### config.mk
export PLATFORM = ihp-sg13g2
export DESIGN_NAME = ctrl_link_tx
export DESIGN_NICKNAME = d
export VERILOG_FILES = /design/src/rtl/ctrl_link_tx.sv
export SDC_FILE = /design/constraint.sdc
export NUM_CORES = 1
export LEC_CHECK = 0
export ABC_CLOCK_PERIOD_IN_PS = 2800
export BUFFER_PORTS_ARGS = -buffer_cell sg13g2_buf_2
export CORE_ASPECT_RATIO = 1.25
export CORE_UTILIZATION = 61
export DETAILED_ROUTE_END_ITERATION = 7
export PLACE_DENSITY = 0.83
export SKIP_LAST_GASP = 1
export SLEW_MARGIN = 20
export SYNTH_ARGS = -nofsm -noshare
export SYNTH_HDL_FRONTEND = slang
export SYNTH_SLANG_ARGS = --single-unit
### constraint.sdc
create_clock -name clk -period 2.8 [get_ports clk]
set_clock_uncertainty 0.2 [all_clocks]
set_input_delay 0.28 -clock clk [delete_from_list [all_inputs] [get_ports clk]]
set_output_delay 0.28 -clock clk [all_outputs]
set_load 0.01 [all_outputs]
### src/rtl/ctrl_link_tx.sv
// Player-2 controller link transmitter: synchronizes and debounces three active-low buttons
// and sends their state as 7-bit UART-style frames on change and at a periodic refresh.
module ctrl_link_tx #(
  parameter int unsigned CLKS_PER_BIT    = 434,
  parameter int unsigned DEBOUNCE_CYCLES = 65536,
  parameter int unsigned REFRESH_CYCLES  = 833333
) (
  input  logic       clk,
  input  logic       rst,
  input  logic       left_n,
  input  logic       right_n,
  input  logic       attack_n,
  output logic       tx,
  output logic       busy,
  output logic [2:0] btn_state,
  output logic [7:0] frame_count
);

  localparam int unsigned BitW = (CLKS_PER_BIT > 1) ? $clog2(CLKS_PER_BIT) : 1;
  localparam int unsigned DbW  = $clog2(DEBOUNCE_CYCLES + 1);
  localparam int unsigned RefW = $clog2(REFRESH_CYCLES);

  typedef enum logic [2:0] {StIdle, StStart, StData, StParity, StStop} state_e;

  // Input path
  logic [2:0]     sync1_q, sync2_q, sync_act;
  logic [2:0]     btn_d, btn_q;
  logic [DbW-1:0] db_cnt_d [3];
  logic [DbW-1:0] db_cnt_q [3];

  assign sync_act = ~sync2_q;

  always_comb begin
    btn_d = btn_q;
    for (int i = 0; i < 3; i++) begin
      db_cnt_d[i] = db_cnt_q[i];
      if (sync_act[i] == btn_q[i]) begin
        db_cnt_d[i] = '0;
      end else if (db_cnt_q[i] == DbW'(DEBOUNCE_CYCLES)) begin
        btn_d[i]    = sync_act[i];
        db_cnt_d[i] = '0;
      end else begin
        db_cnt_d[i] = db_cnt_q[i] + DbW'(1);
      end
    end
  end

  // Synchronizers reset to the released level so reset never looks like a press.
  always_ff @(posedge clk or posedge rst) begin
    if (rst) begin
      sync1_q <= 3'b111;
      sync2_q <= 3'b111;
      btn_q   <= 3'b000;
      for (int i = 0; i < 3; i++) db_cnt_q[i] <= '0;
    end else begin
      sync1_q <= {attack_n, right_n, left_n};
      sync2_q <= sync1_q;
      btn_q   <= btn_d;
      for (int i = 0; i < 3; i++) db_cnt_q[i] <= db_cnt_d[i];
    end
  end

  // Frame FSM
  state_e          state_q;
  logic [BitW-1:0] bit_cnt_q;
  logic [1:0]      idx_q;
  logic [3:0]      payload_q;
  logic [2:0]      last_sent_q;
  logic [RefW-1:0] refresh_q;
  logic            pending_q, seq_q, tx_q, busy_q;
  logic [7:0]      frame_count_q;

  logic bit_last, frame_end, refresh_hit, trig, start, seq_next;

  assign bit_last    = bit_cnt_q == BitW'(CLKS_PER_BIT - 1);
  assign frame_end   = (state_q == StStop) && bit_last;
  assign refresh_hit = refresh_q == RefW'(REFRESH_CYCLES - 1);
  assign trig        = pending_q || (btn_q != last_sent_q) || refresh_hit;
  assign start       = trig && ((state_q == StIdle) || frame_end);
  assign seq_next    = frame_end ? ~seq_q : seq_q;

  always_ff @(posedge clk or posedge rst) begin
    if (rst) begin
      state_q       <= StIdle;
      bit_cnt_q     <= '0;
      idx_q         <= 2'd0;
      payload_q     <= 4'd0;
      last_sent_q   <= 3'b000;
      refresh_q     <= '0;
      pending_q     <= 1'b1;
      seq_q         <= 1'b0;
      tx_q          <= 1'b1;
      busy_q        <= 1'b0;
      frame_count_q <= 8'd0;
    end else begin
      if (start) begin
        refresh_q <= '0;
        pending_q <= 1'b0;
      end else begin
        if (!refresh_hit) refresh_q <= refresh_q + RefW'(1);
        else              pending_q <= 1'b1;
      end

      if (frame_end) begin
        frame_count_q <= frame_count_q + 8'd1;
        seq_q         <= ~seq_q;
      end

      if (state_q != StIdle) begin
        bit_cnt_q <= bit_last ? '0 : bit_cnt_q + BitW'(1);
      end

      if (start) begin
        // Seq already reflects a frame finishing on this same edge.
        state_q     <= StStart;
        bit_cnt_q   <= '0;
        tx_q        <= 1'b0;
        busy_q      <= 1'b1;
        payload_q   <= {seq_next, btn_q};
        last_sent_q <= btn_q;
      end else begin
        unique case (state_q)
          StIdle: ;
          StStart: begin
            if (bit_last) begin
              state_q <= StData;
              idx_q   <= 2'd0;
              tx_q    <= payload_q[0];
            end
          end
          StData: begin
            if (bit_last) begin
              if (idx_q == 2'd3) begin
                state_q <= StParity;
                tx_q    <= ^payload_q;
              end else begin
                idx_q <= idx_q + 2'd1;
                tx_q  <= payload_q[idx_q + 2'd1];
              end
            end
          end
          StParity: begin
            if (bit_last) begin
              state_q <= StStop;
              tx_q    <= 1'b1;
            end
          end
          StStop: begin
            if (bit_last) begin
              state_q <= StIdle;
              busy_q  <= 1'b0;
            end
          end
          default: state_q <= StIdle;
        endcase
      end
    end
  end

  assign tx          = tx_q;
  assign busy        = busy_q;
  assign btn_state   = btn_q;
  assign frame_count = frame_count_q;

endmodule
==> results of run 1 <==
-- how the worst min path moves through the flow --
stage,startpoint,slack (ns),end
floorplan,sync1_q[0]$_DFF_PP1_,-0.02,sync2_q[0]$_DFF_PP1_
global placement,sync1_q[2]$_DFF_PP1_,-0.02,sync2_q[2]$_DFF_PP1_
detailed placement,sync1_q[0]$_DFF_PP1_,-0.02,sync2_q[0]$_DFF_PP1_
CTS,frame_count[7]$_DFFE_PP0P_,0.09,frame_count[7]$_DFFE_PP0P_
global route,rst,0.09,db_cnt_q[3]$_DFF_PP0_
finish,frame_count[7]$_DFFE_PP0P_,0.08,frame_count[7]$_DFFE_PP0P_
-- worst max-delay path: cells and delay by family, from the launching register on --
| family | cells | cell delay [ns] |
|---|---|---|
| and+or+nand+nor | 4 | 0.71 |
| buffers and inverters | 2 | 0.40 |
| AOI/OAI and AO/OA | 1 | 0.32 |
| DFF | 1 | 0.21 |
| muxes | 1 | 0.11 |
-- per-layer routing --
layer	global-route usage	wire [um]	vias to the layer above	share of wire
Metal4	0	391	0	0.029
Metal3	0.0986	4930	66	0.37
Metal1	-	-	1962	-
Metal5	0	0	-	0
Metal2	0.209	7990	1666	0.60
-- logic make-up (layout without fill, tap and decap cells) --
| kind of cell | count (synthesis) | count (layout) |
|---|---|---|
| and+or+nand+nor | 243 | 243 |
| muxes | 10 | 10 |
| xor gates and xnor gates | 83 | 83 |
| AOI/OAI and AO/OA | 35 | 35 |
| buffers and inverters | 55 | 94 |
| DFF | 110 | 110 |
-- power by group through the flow --
stage	clock network, mW	logic (mW)	registers [mW]
final	1.28	0.0543	2.13
after global routing	1.35	0.0604	2.13
after CTS	1.30	0.0547	2.13
after detailed placement	0	0.0496	2.15
after global placement	0	0.0474	2.15
after floorplan	0	0.0342	2.16
-- state kept, by name, indices dropped and copies added, names as in the netlist --
signal and count:
refresh_q 20, payload_q 4, busy 1, idx_q 2, sync1_q 3, btn_state 3
tx 1, bit_cnt_q 9, pending_q 1, db_cnt_q 51, frame_count 8, state_q 3
sync2_q 3, seq_q 1
-- final cells by class --
class	count	area [um2]	area share
repair buffers	52	463	0.0434
flip-flops and latches	110	5390	0.506
multi-input cells	371	3920	0.368
clock buffers	17	749	0.0703
inverters	23	125	0.0118
clock inverters	2	10.9	0.00102
-- metrics by stage --
step / setup slack (ns) / util / instances / area [um2]
after global routing: 0.490 / 0.675 / 575 / 10700
after global placement: 0.856 / 0.621 / 550 / 9800
after detailed placement: 0.746 / 0.621 / 550 / 9800
final: 0.743 / 0.675 / 575 / 10700
after floorplan: 0.224 / - / 536 / 9750
after CTS: 0.735 / 0.675 / 575 / 10700
-- repair_timing --
item | 4_1_cts | 5_1_grt
hold buffers | 6 | 0
setup buffers | 0 | 0
hold endpoints to repair | 6 | 0
-- cells in the final DEF, fill, tap and decap left out, types with 6 or more instances in the layout --
master / n
xor2_1: 42
buf_16: 16
xnor2_1: 41
nand3_1: 28
nand2_1: 32
dlygate4sd3_1: 6
and4_1: 9
buf_2: 17
nor4_1: 15
inv_1: 25
dfrbpq_1: 110
or2_1: 8
mux2_1: 10
nor3_1: 10
and2_1: 12
o21ai_1: 16
a21oi_1: 12
nand4_1: 21
buf_1: 29
nor2_1: 88
==> impl_metrics.yaml, run 1 <==
final_layout:
  final_nets: 580
  antenna_cells: 0
  fillCellCount: 707
  drive_above_1_share: 0.0661
  syn_to_final_growth_pct: 9.29
place:
  place_congestion: 0.479
  portBuffers: 17
  hpwl_um: 9600
global_routing:
  grt_max_degree: 17
  grt_use_total: 0.0737
  antenna_found_initial: 0
  grt_pass1_vias: 3761
  grt_pass1_wl_um: 22700
  overflow: 0
setup_path:
  critPathCapture: "bit_cnt_q[6]$_DFFE_PP0P_"
  path_cells: "nand4_1, nor2_1, nand4_1, a221oi_1, buf_1, buf_1, nor2b_1, mux2_1"
  critPathMaxFanout: 8
  reg2reg_depth: 8
  cpMaxStageDelayCell: "nand4_1"
  end_kind: "flop"
  r2r_start: "refresh_q[5]$_DFFE_PP0P_"
  reg2reg_slack_ns: 0.74
  crit_start: "refresh_q[5]$_DFFE_PP0P_"
  cp.arrival_ns: 2.03
  startpoint_type: "flop"
  slowest_delay_ns: 0.34
  rr_endpoint: "bit_cnt_q[6]$_DFFE_PP0P_"
  crit_required_ns: 2.77
  path_class: "reg -> reg"
synthesis:
  synth_comb_area_leader: "simple AND/OR/NAND/NOR gates"
  ys.flop_type: "dfrbpq_1"
  syn-num-nets: 541
  mappedNetlistArea_um2: 9750
  yosysTopAreaCell: "dfrbpq_1"
  synth_most_common_cell: "dfrbpq_1"
  synth_xor_xnor_area_share: 0.124
  synth_area_leaders: "dfrbpq_1, nor2_1, xor2_1"
  ys_ff_latch: 110
  syn_inst: 536
  synth_compound_area_frac: 0.0359
  ys_seq_area_frac: 0.553
  yosys-top-cells-count: "dfrbpq_1, nor2_1, xor2_1"
  synth-simple-area-share: 0.224
  postSynthAreaPerCell_um2: 18.2
  synth_top_area_share: 0.553
  synth_mux_area_frac: 0.0186
  ys_warn_count: 1
  synth.distinct_cells: 32
drt:
  drtIter0Drc: 171
  drtPass1Iterations: 4
  num_vias: 3694
  drc: 0
  wl_per_cell_um: 23.2
  avgViaCountPerCell: 6.42
  ant_nets: 0
  routed_wl_um: 13300
cts:
  clockBufferDepth: 2
  path_clk_slew_ns: 0.03
  cts-root-buf: "buf_8"
  cts_inserted_buffers: 17
  cts_resized: 0
  numClockSinks: 110
  cts_tree: "built"
  insertion_delay_ns: 0.29
  cts_max_level: 4
timing:
  finalSetupTns_ns: 0
  drv_fanout: 1
  drv_slew: 0
  fmax_mhz: 486
  finalHoldViolCount: 0
  post-route-min-period_ns: 2.06
  rsz0062_at_grt: "no"
  setup-violations-final: 0
  holdWs_ns: 0.0807
  tightest_slew_ns: 0.376
  fin_crit_sh: 0.734
  relSlewSlack: 0.850
floorplanning:
  die_h_um: 176
  initial_core_util: 0.618
  rows: 37
  coreArea_um2: 15800
  fp.dieW_um: 148
  nWellTaps: 0
  fp.dieArea_um2: 26100
  io_pins: 18
power_and_ir_drop:
  p_per_area_nw_per_um2: 325
  netSwitchingPower_mw: 0.462
  power.internal_mw: 3.00
  comb_power_share: 0.016
  p_leak_nw: 388
  power_frac_clock: 0.368
  pwr-share-seq: 0.616
  fin_total_pwr_mw: 3.46
  peakVddDrop_v: 0.00528
  switching_share: 0.134
min_path:
  hold_depth: 1
  hold_path_class: "reg -> reg"
status:
  violations: "fanout limit"
  status: "finished with violations"
run:
  max_cap_violations: 0
(Power assumes the default switching activity.)
==> run 2, diff against run 1 <==
--- a/config.mk
+++ b/config.mk
@@ -5,7 +5,7 @@
 export SDC_FILE = /design/constraint.sdc
 export NUM_CORES = 1
 export LEC_CHECK = 0
-export ABC_CLOCK_PERIOD_IN_PS = 2800
+export ABC_CLOCK_PERIOD_IN_PS = 1900
 export BUFFER_PORTS_ARGS = -buffer_cell sg13g2_buf_2
 export CORE_ASPECT_RATIO = 1.25
 export CORE_UTILIZATION = 61
==> constraint.sdc (replaced) <==
create_clock -name clk -period 1.9 [get_ports clk]
set_clock_uncertainty 0.2 [all_clocks]
set_input_delay 0.19 -clock clk [delete_from_list [all_inputs] [get_ports clk]]
set_output_delay 0.19 -clock clk [all_outputs]
set_load 0.01 [all_outputs]
==> impl_metrics.yaml, run 2 (same netlist as run 1, synthesis figures left out) <==
status:
  status: "finished with violations"
  violations: "hold timing, fanout limit"
drt:
  ant_nets: 0
  num_vias: 3764
  wl_per_cell_um: 23.4
  routed_wl_um: 13600
  top_layer: "Metal4"
  dr_wl_metal3_um: 5160
  drtIter0Drc: 186
  avgViaCountPerCell: 6.46
  wl_metal4_um: 377
  wl_metal2_um: 8070
  drc: 0
  drtPass1Iterations: 4
floorplanning:
  coreArea_um2: 15800
  rows: 37
  initial_core_util: 0.618
  io_pins: 18
  die_h_um: 176
  nWellTaps: 0
  fp.dieW_um: 148
  fp.dieArea_um2: 26100
cts:
  cts-root-buf: "buf_8"
  ctsHoldBuffers: 6
  numClockSinks: 110
  clockBufferDepth: 2
  postCtsSetupBuffers: 0
  cts_resized: 0
  cts_max_level: 4
  cts_inserted_buffers: 17
  cts_tree: "built"
  path_clk_slew_ns: 0.03
  insertion_delay_ns: 0.29
place:
  place_congestion: 0.483
  portBuffers: 17
  pre_cts_slack_ns: 0.222
  hpwl_um: 9620
timing:
  finalHoldViolCount: 1
  post-route-min-period_ns: 1.75
  fin_crit_sh: 0.921
  rsz0062_at_grt: "no"
  fmax_mhz: 572
  drv_fanout: 1
  finalSetupTns_ns: 0
  setup-violations-final: 0
  relSlewSlack: 0.850
  drv_slew: 0
  tightest_slew_ns: 0.376
  worst_slack_ns: 0.150
  holdWs_ns: -0.00353
final_layout:
  fillCellCount: 702
  regArea_um2: 5390
  syn_to_final_growth_pct: 9.92
  antenna_cells: 0
  final_nets: 588
  largest_register_ffs: 51
  drive_above_1_share: 0.0686
  regMostFlops: "db_cnt_q"
  reg_top3: "db_cnt_q (51), refresh_q (20), bit_cnt_q (9)"
  layout_common_cells: "dfrbpq_1, nor2_1, xor2_1"
  final_common_cell: "dfrbpq_1"
  post-route-util: 0.679
  multi_input_area_um2: 3920
min_path:
  min_to: "sync2_q[1]$_DFF_PP1_"
  hold_depth: 0
  hold_start: "sync1_q[1]$_DFF_PP1_"
  hold_path_class: "reg -> reg"
setup_path:
  cp.arrival_ns: 1.72
  reg2reg_depth: 6
  startpoint_type: "flop"
  end_kind: "flop"
  critPathMaxFanout: 4
  crit_required_ns: 1.87
  reg2reg_slack_ns: 0.15
  path_class: "reg -> reg"
  rr_endpoint: "refresh_q[19]$_DFFE_PP0P_"
  r2r_start: "refresh_q[5]$_DFFE_PP0P_"
run:
  max_cap_violations: 0
global_routing:
  grt_pass1_vias: 3772
  grt_pass1_wl_um: 23200
  overflow: 0
  antenna_found_initial: 0
  grt_use_total: 0.0757
  grt_max_degree: 17
power_and_ir_drop:
  p_leak_nw: 384
  peakVddDrop_v: 0.00568
  p_per_area_nw_per_um2: 477
## run 2: worst max path at each step
stage | from | end | slack [ns] | cells past startpoint
2_1_floorplan | bit_cnt_q[4]$_DFFE_PP0P_ | payload_q[3]$_DFFE_PP0P_ | 0.30 | 8
3_3_place_gp | bit_cnt_q[0]$_DFFE_PP0P_ | payload_q[3]$_DFFE_PP0P_ | 0.30 | 7
3_5_place_dp | refresh_q[5]$_DFFE_PP0P_ | bit_cnt_q[1]$_DFFE_PP0P_ | 0.22 | 8
4_1_cts | refresh_q[5]$_DFFE_PP0P_ | refresh_q[19]$_DFFE_PP0P_ | 0.15 | 6
5_1_grt | refresh_q[5]$_DFFE_PP0P_ | refresh_q[19]$_DFFE_PP0P_ | 0.008 | 6
6_report | refresh_q[5]$_DFFE_PP0P_ | refresh_q[19]$_DFFE_PP0P_ | 0.15 | 6
## run 2: layer usage
layer   track usage  up-vias
Metal4      0.00209        0
Metal3        0.102       68
Metal2        0.211     1714
Metal1            -     1982
Metal5            0        -
## run 2: layout make-up
| cell class | instances | area share |
|---|---|---|
| clock inverter | 2 | 0.00102 |
| clock buffer | 17 | 0.0699 |
| multi-input combinational | 371 | 0.366 |
| inverter | 23 | 0.0119 |
| timing repair buffer | 60 | 0.0488 |
| sequential | 110 | 0.503 |
## run 2: metrics by stage
step / power [mW] / cell area, um2 / cells
floorplan: 3.22 / 9750 / 536
global placement: 3.24 / 9860 / 558
detailed placement: 3.24 / 9860 / 558
CTS: 5.14 / 10700 / 583
global route: 5.23 / 10700 / 583
finish: 5.11 / 10700 / 583
## run 2: power breakdown
part           internal (mW)  switching (mW)
Clock                   1.26           0.626
Combinational         0.0317          0.0513
Sequential              3.13          0.0142
## run 2: worst max-delay path, cell delays in order, from the launching register on
cell      delay (ns)
dfrbpq_1        0.21
nand4_1         0.23
nor4_1          0.39
and3_1          0.27
nand4_1         0.15
xnor2_1         0.12
nor2_1          0.05
==> run 3, diff against run 2 <==
==> constraint.sdc (replaced) <==
create_clock -name clk -period 1.9 [get_ports clk]
set_clock_uncertainty 0.2 [all_clocks]
set_input_delay 0 -clock clk [delete_from_list [all_inputs] [get_ports clk]]
set_output_delay 0 -clock clk [all_outputs]
set_load 0.01 [all_outputs]
==> impl_metrics.yaml, run 3 (same netlist as run 1, synthesis figures left out) <==
status:
  status: "finished with violations"
  violations: "hold timing, fanout limit"
floorplanning:
  rows: 37
  nWellTaps: 0
  fp.dieArea_um2: 26100
  initial_core_util: 0.618
  io_pins: 18
  die_h_um: 176
  fp.dieW_um: 148
  coreArea_um2: 15800
setup_path:
  end_kind: "flop"
  startpoint_type: "flop"
  crit_start: "refresh_q[5]$_DFFE_PP0P_"
  cp_num_buf_inv: 2
  path_cells: "nand4_1, nor2_1, nand4_1, a221oi_1, buf_1, buf_1, nor2_1"
  cp.arrival_ns: 1.69
  r2r_start: "refresh_q[5]$_DFFE_PP0P_"
  cpMaxStageDelayCell: "nand4_1"
  critPathMaxFanout: 8
  slowest_delay_ns: 0.24
  crit_required_ns: 1.87
  crit_family: "simple AND/OR/NAND/NOR gates"
  path_class: "reg -> reg"
final_layout:
  final_nets: 590
  regMostFlops: "db_cnt_q"
  reg_top3: "db_cnt_q (51), refresh_q (20), bit_cnt_q (9)"
  syn_to_final_growth_pct: 10.6
  drive_above_1_share: 0.0735
  post-route-util: 0.683
  fillCellCount: 676
  largest_register_ffs: 51
  final_common_cell: "dfrbpq_1"
  layout_common_cells: "dfrbpq_1, nor2_1, xor2_1"
  antenna_cells: 0
global_routing:
  grt_use_total: 0.0756
  grt_pass1_wl_um: 23000
  overflow: 0
  grt_pass1_vias: 3744
  antenna_found_initial: 0
  grt_max_degree: 17
min_path:
  hold_start: "sync1_q[0]$_DFF_PP1_"
  hold_path_class: "reg -> reg"
drt:
  drc: 0
  drtIter0Drc: 203
  num_vias: 3765
  routed_wl_um: 13500
  ant_nets: 0
  wl_per_cell_um: 23.1
  avgViaCountPerCell: 6.44
  drtPass1Iterations: 4
place:
  pre_cts_slack_ns: 0.146
  place_congestion: 0.480
  portBuffers: 17
  hpwl_um: 9470
timing:
  drv_slew: 0
  relSlewSlack: 0.861
  finalHoldViolCount: 1
  fmax_mhz: 584
  rsz0062_at_grt: "yes"
  post-route-min-period_ns: 1.71
  fin_crit_sh: 0.901
  drv_fanout: 1
  tightest_slew_ns: 0.348
  holdWs_ns: -0.00158
  setup-violations-final: 0
  worst_slack_ns: 0.188
power_and_ir_drop:
  p_per_area_nw_per_um2: 475
  p_leak_nw: 387
  peakVddDrop_v: 0.00417
  fin_total_pwr_mw: 5.11
cts:
  cts_tree: "built"
  numClockSinks: 110
  insertion_delay_ns: 0.30
  path_clk_slew_ns: 0.03
  cts_max_level: 4
  cts_inserted_buffers: 17
  clockBufferDepth: 2
  cts-root-buf: "buf_8"
run:
  max_cap_violations: 0
-- run 3: cell types whose count changed in the layout (fill, tap and decap cells not counted), sizes merged --
cell / previous run / this run
buf: 71 / 70
dlygate4sd3: 6 / 9
-- run 3: repair_timing --
item / 4_1_cts / 5_1_grt
hold buffers: 9 / 0
gates resized for setup: 0 / 1
hold endpoints to repair: 35 / 0
setup buffers: 0 / 1
endpoints found under the setup margin: 0 / 24
-- run 3: routing by layer --
metal | wire length (um) | track usage | part of all wire
Metal5 | 0 | 0 | 0
Metal4 | 399 | 0.000873 | 0.030
Metal3 | 5100 | 0.104 | 0.38
Metal2 | 7980 | 0.209 | 0.59
-- run 3: layout make-up --
type | count | area [um2] | area share
inverter | 23 | 127 | 0.0118
clock inverter | 2 | 10.9 | 0.00101
multi-input combinational | 371 | 3930 | 0.364
sequential | 110 | 5390 | 0.500
timing repair buffer | 62 | 573 | 0.0532
clock buffer | 17 | 749 | 0.0695
-- run 3: worst paths after layout --
check                      slack (ns)  cells past startpoint                  endpoint
setup reg to reg                 0.19                      7  refresh_q[5]$_DFFE_PP0P_
hold reg to reg                -0.002                      0      sync2_q[0]$_DFF_PP1_
setup / recovery                 0.19                      7  refresh_q[5]$_DFFE_PP0P_
max in group asynchronous        0.79                      6    db_cnt_q[29]$_DFF_PP0_
min in group asynchronous        0.26                      4      sync2_q[2]$_DFF_PP1_
hold / removal                 -0.002                      0      sync2_q[0]$_DFF_PP1_
-- run 3: worst reg2reg max path, delay by kind of cell (launching register included) --
| family | cells | stage delay (ns) |
|---|---|---|
| AND/OR/NAND/NOR | 4 | 0.65 |
| flip-flops | 1 | 0.22 |
| buffers and inverters | 2 | 0.33 |
| AO/OA/AOI/OAI | 1 | 0.19 |
-- run 3: stage by stage --
step	instance area, um2	setup TNS [ns]	hold WS [ns]	std cells
floorplan	9750	0	-0.149	536
global placement	9850	0	-0.0899	556
detailed placement	9850	0	-0.0908	556
CTS	10800	0	0.00201	584
global route	10800	-0.277	0.0112	585
finish	10800	0	-0.00158	585
-- run 3: power by group --
group	switching (mW)	internal, mW
combinational	0.0520	0.0356
sequential	0.0140	3.13
clock	0.622	1.26
total	0.688	4.43
